==> config.mk <==
export PLATFORM = asap7
export DESIGN_NAME = sync_fifo_flat
export DESIGN_NICKNAME = d
export VERILOG_FILES = /design/src/rtl/sync_fifo_if.sv /design/src/rtl/sync_fifo.sv /design/src/flat_wrapper.sv
export SDC_FILE = /design/constraint.sdc
export NUM_CORES = 1
export LEC_CHECK = 0
export ABC_AREA = 1
export BUFFER_PORTS_ARGS = -buffer_cell BUFx2_ASAP7_75t_R
export CORE_MARGIN = 1
export CORE_UTILIZATION = 25
export CORNER = WC
export CTS_CLUSTER_SIZE = 14
export DETAILED_ROUTE_END_ITERATION = 7
export GPL_ROUTABILITY_DRIVEN = 0
export SLEW_MARGIN = 10
export SYNTH_ARGS = -nofsm -noshare
export SYNTH_HDL_FRONTEND = slang
export SYNTH_SLANG_ARGS = --single-unit
==> constraint.sdc <==
# times in ps, capacitances in fF
create_clock -name clk -period 490 [get_ports clk]
set_clock_uncertainty 5 [all_clocks]
set_input_delay 73.5 -clock clk [delete_from_list [all_inputs] [get_ports clk]]
set_output_delay 73.5 -clock clk [all_outputs]
set_load 2 [all_outputs]
==> src/rtl/sync_fifo_if.sv <==
// Handshake/data bundle between a FIFO producer-consumer (master) and sync_fifo (slave).
// Status and response signals come back to the master; requests and write data go to the slave.
interface sync_fifo_if #(
  parameter int FIFO_WIDTH = 16
);
  logic [FIFO_WIDTH-1:0] data_in;
  logic                  wr_en;
  logic                  rd_en;
  logic [FIFO_WIDTH-1:0] data_out;
  logic                  wr_ack;
  logic                  overflow;
  logic                  underflow;
  logic                  full;
  logic                  almostfull;
  logic                  empty;
  logic                  almostempty;

  modport master (
    output data_in, wr_en, rd_en,
    input  data_out, wr_ack, overflow, underflow,
    input  full, almostfull, empty, almostempty
  );

  modport slave (
    input  data_in, wr_en, rd_en,
    output data_out, wr_ack, overflow, underflow,
    output full, almostfull, empty, almostempty
  );
endinterface

==> src/rtl/sync_fifo.sv <==
// Single-clock FIFO: read data, wr_ack, overflow and underflow are registered (1 cycle after request).
// Status flags decode the count combinationally; writes while full and reads while empty are refused.
module sync_fifo #(
  parameter int FIFO_WIDTH = 16,
  parameter int FIFO_DEPTH = 8
) (
  input  logic       clk,
  input  logic       rst_n,
  sync_fifo_if.slave fifo_if
);

  localparam int PW = $clog2(FIFO_DEPTH);
  localparam int CW = PW + 1;
  localparam logic [PW-1:0] LAST_PTR  = PW'(FIFO_DEPTH - 1);
  localparam logic [CW-1:0] DEPTH_CNT = CW'(FIFO_DEPTH);
  localparam logic [CW-1:0] ALMOST_FULL_CNT = CW'(FIFO_DEPTH - 1);

  logic [FIFO_WIDTH-1:0] mem [FIFO_DEPTH];

  logic [PW-1:0]         wr_ptr_q, wr_ptr_d;
  logic [PW-1:0]         rd_ptr_q, rd_ptr_d;
  logic [CW-1:0]         count_q, count_d;
  logic [FIFO_WIDTH-1:0] data_out_q, data_out_d;
  logic                  wr_ack_q, wr_ack_d;
  logic                  overflow_q, overflow_d;
  logic                  underflow_q, underflow_d;

  logic full, empty;
  logic wr_go, rd_go;

  assign full  = (count_q == DEPTH_CNT);
  assign empty = (count_q == '0);

  // Full implies non-empty (depth >= 4), so a simultaneous request while full is read-only.
  assign wr_go = fifo_if.wr_en && !full;
  assign rd_go = fifo_if.rd_en && !empty;

  always_comb begin
    wr_ptr_d    = wr_ptr_q;
    rd_ptr_d    = rd_ptr_q;
    count_d     = count_q;
    data_out_d  = data_out_q;
    wr_ack_d    = wr_go;
    overflow_d  = fifo_if.wr_en && full;
    underflow_d = fifo_if.rd_en && empty;

    if (wr_go) begin
      wr_ptr_d = (wr_ptr_q == LAST_PTR) ? '0 : wr_ptr_q + 1'b1;
    end
    if (rd_go) begin
      rd_ptr_d   = (rd_ptr_q == LAST_PTR) ? '0 : rd_ptr_q + 1'b1;
      data_out_d = mem[rd_ptr_q];
    end

    case ({wr_go, rd_go})
      2'b10:   count_d = count_q + 1'b1;
      2'b01:   count_d = count_q - 1'b1;
      default: count_d = count_q;
    endcase
  end

  always_ff @(posedge clk or negedge rst_n) begin
    if (!rst_n) begin
      wr_ptr_q    <= '0;
      rd_ptr_q    <= '0;
      count_q     <= '0;
      data_out_q  <= '0;
      wr_ack_q    <= 1'b0;
      overflow_q  <= 1'b0;
      underflow_q <= 1'b0;
    end else begin
      wr_ptr_q    <= wr_ptr_d;
      rd_ptr_q    <= rd_ptr_d;
      count_q     <= count_d;
      data_out_q  <= data_out_d;
      wr_ack_q    <= wr_ack_d;
      overflow_q  <= overflow_d;
      underflow_q <= underflow_d;
    end
  end

  // Storage carries no reset; stale words are unreachable once the pointers clear.
  always_ff @(posedge clk) begin
    if (wr_go) begin
      mem[wr_ptr_q] <= fifo_if.data_in;
    end
  end

  assign fifo_if.data_out    = data_out_q;
  assign fifo_if.wr_ack      = wr_ack_q;
  assign fifo_if.overflow    = overflow_q;
  assign fifo_if.underflow   = underflow_q;
  assign fifo_if.full        = full;
  assign fifo_if.empty       = empty;
  assign fifo_if.almostfull  = (count_q == ALMOST_FULL_CNT);
  assign fifo_if.almostempty = (count_q == CW'(1));

endmodule

==> src/flat_wrapper.sv <==
// flat-port wrapper written by rule: the top's interface ports become plain ports
module sync_fifo_flat 
#(
  parameter int FIFO_WIDTH = 16,
  parameter int FIFO_DEPTH = 8
)
  (clk, rst_n, fifo_if_data_in, fifo_if_wr_en, fifo_if_rd_en, fifo_if_data_out, fifo_if_wr_ack, fifo_if_overflow, fifo_if_underflow, fifo_if_full, fifo_if_almostfull, fifo_if_empty, fifo_if_almostempty);
  sync_fifo_if #(.FIFO_WIDTH(FIFO_WIDTH)) fifo_if_i ();
  input  logic clk;
  input  logic rst_n;
  input wire logic [$bits(fifo_if_i.data_in)-1:0] fifo_if_data_in;
  input wire logic [$bits(fifo_if_i.wr_en)-1:0] fifo_if_wr_en;
  input wire logic [$bits(fifo_if_i.rd_en)-1:0] fifo_if_rd_en;
  output wire logic [$bits(fifo_if_i.data_out)-1:0] fifo_if_data_out;
  output wire logic [$bits(fifo_if_i.wr_ack)-1:0] fifo_if_wr_ack;
  output wire logic [$bits(fifo_if_i.overflow)-1:0] fifo_if_overflow;
  output wire logic [$bits(fifo_if_i.underflow)-1:0] fifo_if_underflow;
  output wire logic [$bits(fifo_if_i.full)-1:0] fifo_if_full;
  output wire logic [$bits(fifo_if_i.almostfull)-1:0] fifo_if_almostfull;
  output wire logic [$bits(fifo_if_i.empty)-1:0] fifo_if_empty;
  output wire logic [$bits(fifo_if_i.almostempty)-1:0] fifo_if_almostempty;
  assign fifo_if_i.data_in = fifo_if_data_in;
  assign fifo_if_i.wr_en = fifo_if_wr_en;
  assign fifo_if_i.rd_en = fifo_if_rd_en;
  assign fifo_if_data_out = fifo_if_i.data_out;
  assign fifo_if_wr_ack = fifo_if_i.wr_ack;
  assign fifo_if_overflow = fifo_if_i.overflow;
  assign fifo_if_underflow = fifo_if_i.underflow;
  assign fifo_if_full = fifo_if_i.full;
  assign fifo_if_almostfull = fifo_if_i.almostfull;
  assign fifo_if_empty = fifo_if_i.empty;
  assign fifo_if_almostempty = fifo_if_i.almostempty;
  sync_fifo #(.FIFO_WIDTH(FIFO_WIDTH), .FIFO_DEPTH(FIFO_DEPTH)) u_core (.clk(clk), .rst_n(rst_n), .fifo_if(fifo_if_i));
endmodule
==> run_results.csv <==
group,metric,value,unit
synthesis,ys_seq_area_share,37.4,%
grt,grt_max_degree,40,
synthesis,avgSynthCellArea,0.131,um2
grt,grt_pass1_vias,7523,
synthesis,ys_types,27,
layout,final_cell_mix,"NAND2x1, DFFHQNx1, AO21x1",
die,pin_count,43,
pwr,vdd_drop_max,4350,uV
die,initial_utilization,25.4,%
outcome,status,"complete, no violations",
clocking,cts_tree,"built",
die,dieArea,611,um2
timing,finalSetupViolCount,0,
timing,period_minus_slack,472,ps
clocking,h-tree-depth,4,
synthesis,synth_comb_area_leader,"simple AND/OR/NAND/NOR gates",
die,die_w,24.7,um
synthesis,synthAdderAreaFrac,0,%
drt,detail-route-antenna-nets,0,
grt,grt_pass1_wl,4280,um
drt,wl_per_cell,2.28,um
die,core-area,508,um2
worst_setup_path,startpoint_type,"flop",
timing,tns,0,ps
synthesis,syn_inst,982,
layout,layout-drive-gt1-share,15.9,%
timing,tightest_slew,291,ps
synthesis,synth-xor-area-share,1.12,%
pwr,power.density,13700,nW/um2
clocking,clock_latency,118,ps
synthesis,synth-seq-cells,157,
timing,relSlewSlack,9.14,%
die,num_rows,83,
placement,io_buffers,42,
drt,vias,8350,
grt,track_usage,5.64,%
drt,dr.pass1.iters,4,
drt,drt_wl_total,2790,um
timing,fmax,2120,MHz
synthesis,synth-warning-count,1,
pwr,p_leak,1370,nW
timing,period_share,96.2,%
timing,hold_viol,0,
grt,grt_overflow,0,
layout,fin_nets,1065,
synthesis,syn-cell-area,129,um2
clocking,cts.sinks,157,
synthesis,synth_compound_area_share,21.9,%
worst_setup_path,path_class,"reg -> out",
synthesis,async_flop_share,18.5,%
clocking,cts_buffers,17,
placement,dp_hpwl,1940,um
flow_run,max_cap_viol_count,0,
synthesis,synth_ff_type,"DFFHQNx1",
timing,slew_violations,0,
clocking,root_buffer,"BUFx8",
layout,utilization,28.2,%
drt,drc_errors,0,
drt,routed_via_density,6.82,
worst_setup_path,crit_arrival,393,ps
clocking,clock_path_buffers,2,
worst_setup_path,crit_fanout,4,
worst_setup_path,end_kind,"primary output",
die,die-height,24.7,um
layout,layout_commonest_cell,"NAND2x1",
timing,rsz0062_at_grt,"no",
synthesis,synth-simple-area-share,30.4,%
min_path,hp-class,"in -> reg",
drt,dr.first_iter.drc_count,156,
clocking,clk_pin_slew_worst_paths,19,ps
worst_setup_path,cp.required,412,ps
layout,n_antenna_cell,0,
layout,area_growth,11.1,%
## kinds of logic (layout without fill, tap and decap cells)
logic type	count (synthesis)	after routing
buffers and inverters	180	228
AO/OA/AOI/OAI	268	268
flip-flops	157	157
XOR/XNOR	9	9
AND/OR/NAND/NOR	367	367
other	1	29
## metal layers
| metal | wire length, um | GRT usage (%) | vias up |
|---|---|---|---|
| M1 | - | - | 3289 |
| M2 | 1180 | 13.4 | 4686 |
| M3 | 1400 | 11.6 | 323 |
| M4 | 152 | 1.07 | 52 |
| M5 | 50 | 1.30 | 0 |
| M6 | 0 | 0 | 0 |
| M7 | 0 | 0 | - |
## cell usage after synthesis (2+ instances only)
library cell  instances  share of area [%]
OR3x1                37                2.5
OAI21x1              75                6.8
INVx2                 2              0.090
AO21x1              123                8.3
DFFASRHQNx1          29                8.5
INVx1                91                3.1
AOI211x1             13                1.8
AOI21x1              44                4.0
NOR3x1                2               0.25
OA21x2               13                1.0
BUFx4                 3               0.24
BUFx12f               3               0.61
DFFHQNx1            128                 29
BUFx2                58                3.3
BUFx6f                6               0.68
AND2x2                3               0.20
NAND3x1              92                 11
NAND2x2               2               0.23
NAND2x1             192                 13
NOR2x2                2               0.23
BUFx3                16                1.1
AND3x1                3               0.20
XOR2x2                9                1.1
NOR2x1               33                2.2
## final timing paths
kind | end | slack [ps] | cells past startpoint | from
setup / recovery | fifo_if_almostempty | 18 | 5 | u_core.count_q[3]$_DFFE_PN0P_
hold / removal | u_core.fifo_if.overflow$_DFF_PN0_ | 12 | 3 | fifo_if_wr_en
setup reg to reg | u_core.mem[4][8]$_DFFE_PP_ | 42 | 7 | u_core.count_q[3]$_DFFE_PN0P_
hold reg to reg | u_core.mem[4][9]$_DFFE_PP_ | 86 | 2 | u_core.mem[4][9]$_DFFE_PP_
max in group asynchronous | u_core.fifo_if.data_out[4]$_DFFE_PN0P_ | 342 | 3 | rst_n
min in group asynchronous | u_core.fifo_if.wr_ack$_DFF_PN0_ | 15 | 2 | rst_n
## critical path, cell delays in order, from the launching register on
cell and delay (ps):
DFFASRHQNx1 97, BUFx2 51, NAND2x1 38, INVx1 27, AND3x1 30, BUFx2 34
## stage by stage
step                      setup slack [ps]  instance area [um2]  cells  hold WS (ps)  total power, mW
final                                 18.5                  143   1224          12.4             1.96
after global routing                  2.45                  143   1224          11.5             2.04
after CTS                             3.75                  143   1224          12.1             1.97
after detailed placement              52.3                  136   1187          85.5             1.63
after global placement                56.7                  136   1187          85.2             1.62
after floorplan                       59.2                  130   1010          40.3             1.48
## report_power, final
part,internal [mW],switching (mW)
Combinational,0.364,0.584
Sequential,0.575,0.0869
Clock,0.220,0.130
## cell type report
type	count	area [um2]
flip-flops and latches	157	48.3
multi-input cells	644	69.0
clock buffers	23	6.31
clock inverters	9	0.685
fillers	2187	365
tie cells	29	1.27
repair buffers	102	8.79
inverters	94	4.20
well taps	166	4.84
## registers in the layout (all words and copies together) (netlist names)
signal                    cells
u_core.mem                  128
u_core.fifo_if.data_out      16
u_core.count_q                4
u_core.rd_ptr_q               3
u_core.wr_ptr_q               3
u_core.fifo_if.overflow       1
u_core.fifo_if.underflow      1
u_core.fifo_if.wr_ack         1
## repair_timing
item | in CTS | in global routing
setup endpoints to repair | 1 | 1
hold endpoints to repair | 16 | 0
hold buffers | 4 | 0
resized for setup | 0 | 2
setup buffers | 1 | 0
Power figures use the tool's default switching activity.
